## config.mk

```make
export PLATFORM = asap7
export DESIGN_NAME = muldiv_seq
export DESIGN_NICKNAME = d
export VERILOG_FILES = /design/src/rtl/muldiv_seq.sv
export SDC_FILE = /design/constraint.sdc
export NUM_CORES = 1
export LEC_CHECK = 0
export ABC_AREA = 0
export ABC_CLOCK_PERIOD_IN_PS = 480
export BUFFER_PORTS_ARGS = -buffer_cell BUFx4_ASAP7_75t_R
export CAP_MARGIN = 15
export CORE_MARGIN = 0.5
export CORE_UTILIZATION = 39
export CORNER = BC
export CTS_CLUSTER_SIZE = 25
export DETAILED_ROUTE_END_ITERATION = 7
export GPL_TIMING_DRIVEN = 0
export PLACE_DENSITY_LB_ADDON = 0.15
export SYNTH_ARGS = -nofsm -noshare
export SYNTH_HDL_FRONTEND = slang
export SYNTH_SLANG_ARGS = --single-unit
```

## constraint.sdc

```tcl
# times in ps, capacitances in fF
create_clock -name clk -period 480 [get_ports clk]
set_input_delay 24 -clock clk [delete_from_list [all_inputs] [get_ports clk]]
set_output_delay 24 -clock clk [all_outputs]
set_load 3 [all_outputs]
```

## src/rtl/muldiv_seq.sv

```systemverilog
// Iterative signed multiply/divide sequencer: one result bit per cycle.
// MUL uses shift-add, DIV uses restoring division, and FIX applies the signs.
module muldiv_seq #(
   parameter int N = 32
) (
   input  logic         clk,
   input  logic         rst_n,
   input  logic         start,
   input  logic         op,
   input  logic [N-1:0] s,
   input  logic [N-1:0] t,
   input  logic         flush,
   output logic         busy,
   output logic         done,
   output logic [N-1:0] out,
   output logic [N-1:0] hi,
   output logic         overflow
);

   localparam int CW = $clog2(N);

   typedef enum logic [1:0] {IDLE, PREP, RUN, FIX} state_t;

   state_t          state_q, state_d;
   logic            op_q, op_d;
   logic            neg_q, neg_d;
   logic            sneg_q, sneg_d;
   logic [N-1:0]    opa_q, opa_d;
   logic [N-1:0]    opb_q, opb_d;
   logic [2*N-1:0]  acc_q, acc_d;
   logic [CW-1:0]   cnt_q, cnt_d;
   logic [N-1:0]    out_q, out_d;
   logic [N-1:0]    hi_q, hi_d;
   logic            ovf_q, ovf_d;
   logic            done_q, done_d;

   logic [N-1:0]    abs_s, abs_t;
   logic [N:0]      rem_sh;
   logic [N-1:0]    diff;
   logic [N:0]      sum;
   logic [2*N-1:0]  prod;
   logic [N-1:0]    quot;
   logic [N-1:0]    rem;

   // The magnitude of the most negative value wraps onto itself, which reads correctly as unsigned.
   assign abs_s = s[N-1] ? -s : s;
   assign abs_t = t[N-1] ? -t : t;

   // DIV keeps the remainder in acc[2N-1:N] and the dividend/quotient in acc[N-1:0].
   assign rem_sh = {acc_q[2*N-1:N], acc_q[N-1]};
   assign diff   = rem_sh[N-1:0] - opa_q;
   assign sum    = {1'b0, acc_q[2*N-1:N]} + (acc_q[0] ? {1'b0, opa_q} : {(N+1){1'b0}});
   assign prod   = neg_q ? -acc_q : acc_q;
   assign quot   = neg_q ? -acc_q[N-1:0] : acc_q[N-1:0];
   assign rem    = sneg_q ? -acc_q[2*N-1:N] : acc_q[2*N-1:N];

   always_comb begin
      state_d = state_q;
      op_d    = op_q;
      neg_d   = neg_q;
      sneg_d  = sneg_q;
      opa_d   = opa_q;
      opb_d   = opb_q;
      acc_d   = acc_q;
      cnt_d   = cnt_q;
      out_d   = out_q;
      hi_d    = hi_q;
      ovf_d   = ovf_q;
      done_d  = 1'b0;
      case (state_q)
         IDLE: begin
            if (start && !flush) begin
               if (op && (t == '0)) begin
                  done_d = 1'b1;
                  out_d  = '0;
                  hi_d   = s;
                  ovf_d  = 1'b1;
               end else begin
                  op_d    = op;
                  neg_d   = s[N-1] ^ t[N-1];
                  sneg_d  = s[N-1];
                  opa_d   = op ? abs_t : abs_s;
                  opb_d   = op ? abs_s : abs_t;
                  state_d = PREP;
               end
            end
         end
         PREP: begin
            acc_d   = {{N{1'b0}}, opb_q};
            cnt_d   = '0;
            state_d = RUN;
         end
         RUN: begin
            if (op_q) begin
               if (rem_sh >= {1'b0, opa_q})
                  acc_d = {diff, acc_q[N-2:0], 1'b1};
               else
                  acc_d = {rem_sh[N-1:0], acc_q[N-2:0], 1'b0};
            end else begin
               acc_d = {sum, acc_q[N-1:1]};
            end
            cnt_d = cnt_q + 1'b1;
            if (cnt_q == CW'(N-1))
               state_d = FIX;
         end
         FIX: begin
            if (op_q) begin
               out_d = quot;
               hi_d  = rem;
               // Only a positive 2^(N-1) quotient is unrepresentable.
               ovf_d = !neg_q && acc_q[N-1];
            end else begin
               out_d = prod[N-1:0];
               hi_d  = prod[2*N-1:N];
               ovf_d = prod[2*N-1:N] != {N{prod[N-1]}};
            end
            done_d  = 1'b1;
            state_d = IDLE;
         end
         default: state_d = IDLE;
      endcase
      if (flush) begin
         state_d = IDLE;
         done_d  = 1'b0;
         out_d   = out_q;
         hi_d    = hi_q;
         ovf_d   = ovf_q;
      end
   end

   always_ff @(posedge clk or negedge rst_n) begin
      if (!rst_n) begin
         state_q <= IDLE;
         op_q    <= 1'b0;
         neg_q   <= 1'b0;
         sneg_q  <= 1'b0;
         opa_q   <= '0;
         opb_q   <= '0;
         acc_q   <= '0;
         cnt_q   <= '0;
         out_q   <= '0;
         hi_q    <= '0;
         ovf_q   <= 1'b0;
         done_q  <= 1'b0;
      end else begin
         state_q <= state_d;
         op_q    <= op_d;
         neg_q   <= neg_d;
         sneg_q  <= sneg_d;
         opa_q   <= opa_d;
         opb_q   <= opb_d;
         acc_q   <= acc_d;
         cnt_q   <= cnt_d;
         out_q   <= out_d;
         hi_q    <= hi_d;
         ovf_q   <= ovf_d;
         done_q  <= done_d;
      end
   end

   assign busy     = (state_q != IDLE);
   assign done     = done_q;
   assign out      = out_q;
   assign hi       = hi_q;
   assign overflow = ovf_q;

endmodule

```

==> results of run 1 <==
state kept, by name, indices dropped and copies added, names as in the netlist:
name and cells:
acc_q 64, cnt_q 5, done 1, hi 32
neg_q 1, op_q 1, opa_q 32, opb_q 32
out 32, overflow 1, sneg_q 1, state_q 2
cell families after synthesis:
logic type / after synthesis / share of synthesized area (%)
adder cells (fa/ha/maj): 53 / 2.41
flip-flops: 204 / 26.2
XOR/XNOR: 270 / 14.7
AND/OR/NAND/NOR: 710 / 21.9
other: 1 / 0.0148
buffers and inverters: 417 / 8.30
AO/OA/AOI/OAI: 707 / 26.5
power by group through the flow:
stage          clock network (uW)  registers, uW  logic [uW]
6_report                      577           1190        5110
5_1_grt                       597           1200        5230
4_1_cts                       578           1180        5040
3_5_place_dp                    0           1200        5030
3_3_place_gp                    0           1200        5010
2_1_floorplan                   0           1160        4150
worst max-delay path, cell delays in order, from the launching register on:
cell	delay, ps
DFFASRHQNx1	39
BUFx2	31
BUFx4f	38
BUFx4f	35
OR2x2	25
FAx1	23
AO21x1	21
AO32x1	27
AO22x1	23
AO222x2	35
OA21x2	23
AO21x1	23
AO21x1	29
AO21x1	23
XOR2x2	24
AO221x1	17
routing by layer:
layer	GRT usage [%]	share of wire, %	up-vias
M7	0	0	-
M6	0	0.039	0
M5	1.73	1.9	6
M4	3.77	12	206
M3	30.2	48	2155
M2	36.3	38	14600
M1	-	-	8799
final cells by class:
| class | instances | area (um^2) |
|---|---|---|
| Clock inverter | 3 | 0.233 |
| Timing Repair Buffer | 189 | 18.4 |
| Clock buffer | 20 | 5.42 |
| Inverter | 221 | 9.70 |
| Tap cell | 253 | 7.38 |
| Tie cell | 204 | 8.92 |
| Fill cell | 3992 | 413 |
| Sequential cell | 204 | 77.3 |
| Buffer | 193 | 14.6 |
| Multi-Input combinational cell | 1740 | 193 |
Yosys cell counts (2+ instances only):
cell type / instances
OA22x2: 21
INVx2: 2
OA211x2: 118
AND5x1: 20
BUFx2: 181
AO32x1: 51
NAND2x1: 174
AO31x2: 2
DFFASRHQNx1: 204
AO211x2: 3
NOR2x1: 70
OR5x1: 12
OAI22x1: 9
OR3x1: 76
XNOR2x2: 240
MAJx2: 51
AOI211x1: 3
AND4x1: 42
BUFx3: 10
AO221x1: 20
NAND3x1: 5
OR4x1: 20
AO22x1: 10
OR2x2: 44
AOI22x1: 10
BUFx6f: 4
INVx1: 219
OA31x2: 2
XOR2x2: 30
AND2x2: 151
AOI21x1: 45
OAI21x1: 56
AOI221x1: 4
AO21x1: 244
OA21x2: 94
OA222x2: 8
AO222x2: 5
AND3x1: 93
FAx1: 2
metrics by stage:
stage               hold WS (ps)  cell area [um^2]  worst slack (ps)  total power (uW)
finish                      4.19               335              7.81              6870
global route                3.06               335              1.59              7020
CTS                         1.72               335              4.52              6800
detailed placement          31.9               326             -88.4              6220
global placement            37.4               325             -86.8              6200
floorplan                   7.10               304              4.45              5320
path summary, 6_finish.rpt:
| kind | endpoint | start | slack [ps] |
|---|---|---|---|
| min reg2reg | opb_q[22]$_DFFE_PN0P_ | opb_q[22]$_DFFE_PN0P_ | 38 |
| min | state_q[0]$_DFFE_PN0P_ | start | 4 |
| max in group asynchronous | opa_q[27]$_DFFE_PN0P_ | rst_n | 316 |
| min in group asynchronous | hi[6]$_DFFE_PN0P_ | rst_n | 11 |
| max | acc_q[61]$_DFFE_PN0P_ | acc_q[0]$_DFFE_PN0P_ | 8 |
| max reg2reg | acc_q[61]$_DFFE_PN0P_ | acc_q[0]$_DFFE_PN0P_ | 8 |
timing repair:
action | in CTS | in global routing
gates cloned | 0 | 0
endpoints found under the setup margin | 14 | 1
gates resized for setup | 2 | 2
hold endpoints to repair | 210 | 0
setup buffers | 0 | 0
hold buffers | 52 | 0
==> impl_metrics.yaml, run 1 <==
die:
  coreArea_um2: 748
  initial_core_util_pct: 39.4
  rows: 101
  die_h_um: 28.5
  die_w_um: 28.5
  die_area_um2: 812
  io_pins: 136
sta:
  post-route-period-util_pct: 98.4
  slew_headroom_pct: 35.7
  timing.fmax_mhz: 2120
  fin_crit_ps: 472
  fin_tns_setup_ps: 0
  grt_setup_unrepaired: "no"
  report.final.slew_viol_count: 0
  hold_violations: 0
  setup_viol: 0
  skew_ps: 6.92
  worstMarginPinSlew_ps: 206
logic_synthesis:
  syn-cell-area_um2: 295
  synthTopCellsByArea: "DFFASRHQNx1, XNOR2x2, AO21x1"
  syn_area_per_cell_um2: 0.125
  synth_top_area_cell: "DFFASRHQNx1"
  synth.yosys.seq_area_share_pct: 26.2
  yosys_register_bits: 204
  ys_warn_count: 1
  synth_cell_types: 46
  ys.flop_type: "DFFASRHQNx1"
  netlist.area_leader.share_pct: 26.2
  synthCells: 2362
  synthArstFlopShare_pct: 100
setup_path:
  reg2reg_depth: 15
  arrival_ps: 523
  critical_path_required_ps: 530
  worstSetupPathType: "reg -> reg"
  startpoint_type: "register"
  cp_max_fo: 28
  critPathCaptureType: "register"
final_layout:
  area_delta_synth_final_pct: 13.6
  layout_commonest_cell: "AO21x1"
  final_cell_mix: "AO21x1, XNOR2x2, BUFx2, INVx1"
  fin_util_pct: 44.8
  final_cells: 3027
  drive_above_1_share_pct: 42.5
  final_nets: 2838
  antenna_cells: 0
clocking:
  cts_htree_levels: 1
  cts_tree: "built"
  cts_buffers: 14
  clock_sinks: 204
  clk_pin_slew_ps: 16
  cts.root.buffer_cell: "BUFx8"
  clock_path_buffers: 3
  clk_latency_ps: 68
detailed_routing:
  wl_m2_um: 3870
  m4_length_um: 1270
  wl_per_cell_um: 3.39
  m3_length_um: 4930
  vias: 25800
  antenna_left: 0
  via_per_inst: 8.52
  drc_errors: 0
  firstDrtPassIters: 4
  drtIter0Drc: 618
  routed_wl_um: 10300
place:
  hpwl_um: 8240
  dp.cells: 2955
  port_buffers: 134
  gp_congestion: 0.630
min_path:
  min_path_cells: 4
  hold_path_class: "in -> reg"
job:
  max-cap-violations: 0
pwr:
  p_leak_uw: 0.209
  p_int_uw: 3800
  pwr-share-seq_pct: 17.3
  ir_worst_vdd_v: 0.00685
  power_switching_uw: 3070
  power_frac_comb_pct: 74.3
  swShare_pct: 44.7
  p_clk_share_pct: 8.4
  power_density_mw_per_mm2: 20500
global_route:
  grt_max_degree: 75
  grt_pass1_vias: 21900
  grt_usage_pct: 14.8
  grt_pass1_wl_um: 14300
  overflow: 0
run_status:
  status: "finished, final reports clean"
Power figures use the tool's default switching activity.
==> inputs of run 2 (changes only) <==
--- a/config.mk
+++ b/config.mk
@@ -9,6 +9,7 @@
 export ABC_CLOCK_PERIOD_IN_PS = 480
 export BUFFER_PORTS_ARGS = -buffer_cell BUFx4_ASAP7_75t_R
 export CAP_MARGIN = 15
+export CORE_ASPECT_RATIO = 0.7
 export CORE_MARGIN = 0.5
 export CORE_UTILIZATION = 39
 export CORNER = BC
@@ -16,6 +17,8 @@
 export DETAILED_ROUTE_END_ITERATION = 7
 export GPL_TIMING_DRIVEN = 0
 export PLACE_DENSITY_LB_ADDON = 0.15
+export REMOVE_ABC_BUFFERS = 1
+export SLEW_MARGIN = 20
 export SYNTH_ARGS = -nofsm -noshare
 export SYNTH_HDL_FRONTEND = slang
 export SYNTH_SLANG_ARGS = --single-unit
==> impl_metrics.yaml, run 2 (synthesized netlist as in run 1, its figures left out) <==
setup_path:
  critPathCaptureType: "register"
  startpoint_type: "input port"
  cp_num_buf_inv: 5
  cp_max_fo: 34
  critical_path_required_ps: 526
  path_cells: "BUFx2, BUFx4, OR5x1, OR5x1, OR2x2, OR5x1, OR4x1, OR3x1, OR5x2, INVx2, AOI21x1, BUFx10, INVx4, OA211x2, AO21x1"
  cpMostUsedCell: "OR5x1"
  critPathSlowestCell: "OR5x2"
  arrival_ps: 514
  slowest_delay_ps: 56
  critical_path.top_delay_family: "simple AND/OR/NAND/NOR gates"
  worstSetupPathType: "in -> reg"
global_route:
  grt_pass1_wl_um: 12700
  grt_usage_pct: 12.6
  overflow: 0
  grt_max_degree: 65
  grt_pass1_vias: 20600
final_layout:
  largest_reg_flops: 64
  layout_commonest_cell: "AO21x1"
  final_nets: 2671
  final_cell_mix: "AO21x1, XNOR2x2, INVx1, DFFASRHQNx1, TIEHIx1"
  fin_util_pct: 43.2
  fillCellCount: 3915
  antenna_cells: 0
  final_cells: 2819
  drive_above_1_share_pct: 39.1
  area_delta_synth_final_pct: 10.3
  largest-register: "acc_q"
  multiInputGateArea_um2: 193
  regArea_um2: 77.3
detailed_routing:
  firstDrtPassIters: 4
  dr.max_layer_used: "M5"
  antenna_left: 0
  via_per_inst: 8.68
  wl_m2_um: 3770
  m4_length_um: 1070
  vias: 24500
  m3_length_um: 3870
  wl_per_cell_um: 3.13
  routed_wl_um: 8830
  drc_errors: 0
  drtIter0Drc: 589
sta:
  grt_setup_unrepaired: "no"
  setup_viol: 0
  setup_ws_ps: 12.1
  report.final.slew_viol_count: 0
  timing.fmax_mhz: 2140
  post-route-period-util_pct: 97.5
  hold_violations: 0
  worstMarginPinSlew_ps: 214
  slew_headroom_pct: 33.2
  timing.hold.ws_ps: 3.25
  skew_ps: 7.25
  fin_crit_ps: 468
job:
  max-cap-violations: 0
clocking:
  cts_htree_levels: 1
  cts_tree: "built"
  clk_latency_ps: 66
  clock_path_buffers: 3
  clk_pin_slew_ps: 17
  cts.root.buffer_cell: "BUFx8"
  clock_sinks: 204
  cts_buffers: 13
run_status:
  status: "finished, final reports clean"
die:
  die_area_um2: 813
  io_pins: 136
  initial_core_util_pct: 39.2
  coreArea_um2: 752
  die_h_um: 24.0
  rows: 85
  die_w_um: 33.9
place:
  hpwl_um: 6700
  place_ws_ps: -49.0
  dp.cells: 2747
  gp_congestion: 0.602
  port_buffers: 135
min_path:
  hold_path_class: "in -> reg"
pwr:
  power_density_mw_per_mm2: 20400
  p_leak_uw: 0.204
  p_total_uw: 6620
  ir_worst_vdd_v: 0.00886
-- run 2: per-layer routing --
layer,GRT usage (%),vias up
M1,-,8464
M2,34.5,14000
M3,22.6,1859
M4,3.62,128
M5,1.12,0
M6,0,0
M7,0,-
-- run 2: path summary, 6_finish.rpt --
kind | from | end | slack, ps | depth (start not counted)
worst max-delay path | t[0] | hi[29]$_DFFE_PN0P_ | 12 | 15
worst min-delay path | t[27] | opa_q[27]$_DFFE_PN0P_ | 3 | 4
worst max register to register | state_q[0]$_DFFE_PN0P_ | acc_q[18]$_DFFE_PN0P_ | 29 | 7
worst min register to register | opb_q[16]$_DFFE_PN0P_ | opb_q[16]$_DFFE_PN0P_ | 38 | 1
max in group asynchronous | rst_n | acc_q[37]$_DFFE_PN0P_ | 349 | 7
min in group asynchronous | rst_n | cnt_q[4]$_DFFE_PN0P_ | 14 | 6
-- run 2: final cells by class --
type | instances | area share, %
Multi-Input combinational cell | 1740 | 59.4
Sequential cell | 204 | 23.8
Timing Repair Buffer | 216 | 7.62
Inverter | 221 | 3.01
Tie cell | 204 | 2.74
Tap cell | 213 | 1.91
Clock buffer | 18 | 1.45
Clock inverter | 3 | 0.0762
-- run 2: worst min-delay path: cells and delay by family --
family,cells,cell delay [ps]
buf+inv,1,16
xor+xnor,1,19
compound gates,2,21
-- run 2: stage by stage --
| step | setup TNS (ps) | cell area (um^2) |
|---|---|---|
| 4_1_cts | 0 | 325 |
| 3_5_place_dp | -1703 | 316 |
| 5_1_grt | 0 | 325 |
| 3_3_place_gp | -47525 | 309 |
| 2_1_floorplan | -9579 | 289 |
| 6_report | 0 | 325 |
-- run 2: power by group --
group | internal, uW | switching, uW | leakage [uW]
registers | 1000 | 537 | 0.0230
clock network | 278 | 250 | 0.00481
logic | 2440 | 2110 | 0.177
-- run 2: what timing repair did --
item / CTS / global route
hold buffers: 48 / 0
gates resized for setup: 1 / 5
endpoints found under the hold margin: 124 / 0
gates cloned: 0 / 0
setup buffers: 0 / 3
endpoints found under the setup margin: 21 / 35
==> inputs of run 3 (changes only) <==
--- a/config.mk
+++ b/config.mk
@@ -17,7 +17,6 @@
 export DETAILED_ROUTE_END_ITERATION = 7
 export GPL_TIMING_DRIVEN = 0
 export PLACE_DENSITY_LB_ADDON = 0.15
-export REMOVE_ABC_BUFFERS = 1
 export SLEW_MARGIN = 20
 export SYNTH_ARGS = -nofsm -noshare
 export SYNTH_HDL_FRONTEND = slang
==> impl_metrics.yaml, run 3 (synthesized netlist as in run 1, its figures left out) <==
sta:
  worstMarginPinSlew_ps: 196
  slew_headroom_pct: 38.7
  skew_ps: 8.03
  timing.hold.ws_ps: 1.71
  timing.fmax_mhz: 2160
  setup_viol: 0
  fin_crit_ps: 464
  hold_violations: 0
  grt_setup_unrepaired: "no"
  post-route-period-util_pct: 96.7
  report.final.slew_viol_count: 0
detailed_routing:
  drc_errors: 0
  firstDrtPassIters: 4
  drtIter0Drc: 666
  vias: 25900
  antenna_left: 0
  m4_length_um: 1720
  wl_per_cell_um: 3.48
  wl_m2_um: 4170
  m3_length_um: 4230
  routed_wl_um: 10400
  via_per_inst: 8.70
final_layout:
  largest-register: "acc_q"
  antenna_cells: 0
  drive_above_1_share_pct: 42.3
  area_delta_synth_final_pct: 12.9
  largest_reg_flops: 64
  fin_area_um2: 333
  final_cell_mix: "AO21x1, XNOR2x2, BUFx2, INVx1"
  final_nets: 2829
  fin_util_pct: 44.2
  layout_commonest_cell: "AO21x1"
setup_path:
  startpoint_type: "register"
  worstSetupPathType: "reg -> reg"
  critical_path_required_ps: 532
  critPathCaptureType: "register"
  worstReg2RegEnd: "acc_q[61]$_DFFE_PN0P_"
  arrival_ps: 516
  r2r-start: "acc_q[0]$_DFFE_PN0P_"
  cp_max_fo: 28
  r2r_slack_ps: 16
  reg2reg_depth: 15
  critical_path.startpoint: "acc_q[0]$_DFFE_PN0P_"
run_status:
  status: "finished, final reports clean"
min_path:
  hold_path_class: "in -> async"
pwr:
  p_int_uw: 3720
  p_leak_uw: 0.207
  p_total_uw: 6830
  power_frac_comb_pct: 75.0
  pwr-share-seq_pct: 17.6
  ir_worst_vdd_v: 0.00612
  power_density_mw_per_mm2: 20500
  p_clk_share_pct: 7.4
  swShare_pct: 45.4
  power_switching_uw: 3100
global_route:
  grt_usage_pct: 14.8
  grt_max_degree: 76
  overflow: 0
  grt_pass1_vias: 21600
  grt_pass1_wl_um: 14300
die:
  die_w_um: 33.9
  die_area_um2: 813
  coreArea_um2: 752
  rows: 85
  io_pins: 136
  initial_core_util_pct: 39.2
  die_h_um: 24.0
clocking:
  cts_htree_levels: 1
  cts_tree: "built"
  clk_latency_ps: 67
  cts_buffers: 13
  cts_setup_buffers: 0
  clock_path_buffers: 3
  clk_pin_slew_ps: 17
  clock_sinks: 204
  cts.root.buffer_cell: "BUFx8"
place:
  port_buffers: 134
  dpl_cell_area_um2: 324
  hpwl_um: 8450
  gp_congestion: 0.688
job:
  max-cap-violations: 0
==> run 3: changes by cell type in the layout (fill, tap and decap cells not counted), sizes merged <==
cell,delta
BUF,+156
CKINVDC,+1
INV,+1
==> run 3: final cells by class <==
class                   count  area (um^2)
fillers                  4024          419
multi-input cells        1740          193
flip-flops and latches    204         77.3
repair buffers            181         18.1
plain buffers             193         14.7
inverters                 221         9.70
tie cells                 204         8.92
well taps                 213         6.21
clock buffers              16         4.16
clock inverters             5        0.714
==> run 3: critical path, cell delays in order, from the launching register on <==
cell and delay [ps]:
DFFASRHQNx1 40, BUFx2 31, BUFx6f 30, BUFx4f 31
OR2x2 25, FAx1 24, AO21x1 22, AO32x1 27
AO22x1 22, AO222x2 36, OA21x2 23, AO21x1 22
AO21x1 29, AO21x1 23, XOR2x2 24, AO221x1 17
==> run 3: worst max path at each step <==
stage,endpoint,slack [ps],cells past startpoint
finish,acc_q[61]$_DFFE_PN0P_,16,15
global placement,acc_q[61]$_DFFE_PN0P_,-95,18
detailed placement,acc_q[61]$_DFFE_PN0P_,-99,18
CTS,acc_q[61]$_DFFE_PN0P_,0.2,15
global route,acc_q[61]$_DFFE_PN0P_,7,15
floorplan,acc_q[61]$_DFFE_PN0P_,4,18
==> run 3: metal layers <==
metal	GRT usage, %	part of all wire, %	vias to the layer above
M7	0	0	-
M2	38.3	40	14600
M1	-	-	8780
M5	2.06	2.2	14
M3	24.9	41	2314
M4	7.75	17	229
M6	0	0.087	0
==> run 3: power groups by stage <==
stage,combinational [uW],clock (uW),sequential (uW)
CTS,5050,506,1190
global placement,5020,0,1210
floorplan,4150,0,1160
global route,5250,524,1210
detailed placement,5040,0,1210
finish,5120,506,1200
==> run 3: timing repair <==
action / in CTS / in global routing
resized for setup: 2 / 4
endpoints found under the setup margin: 14 / 1
hold buffers: 42 / 1
endpoints found under the hold margin: 115 / 1
==> run 3: per-stage QoR <==
stage / setup TNS, ps / std cells / worst slack (ps)
final: 0 / 2977 / 16.0
after global routing: 0 / 2977 / 6.85
after CTS: 0 / 2974 / 0.213
after detailed placement: -832 / 2914 / -98.6
after global placement: -792 / 2912 / -95.2
after floorplan: 0 / 2565 / 4.45
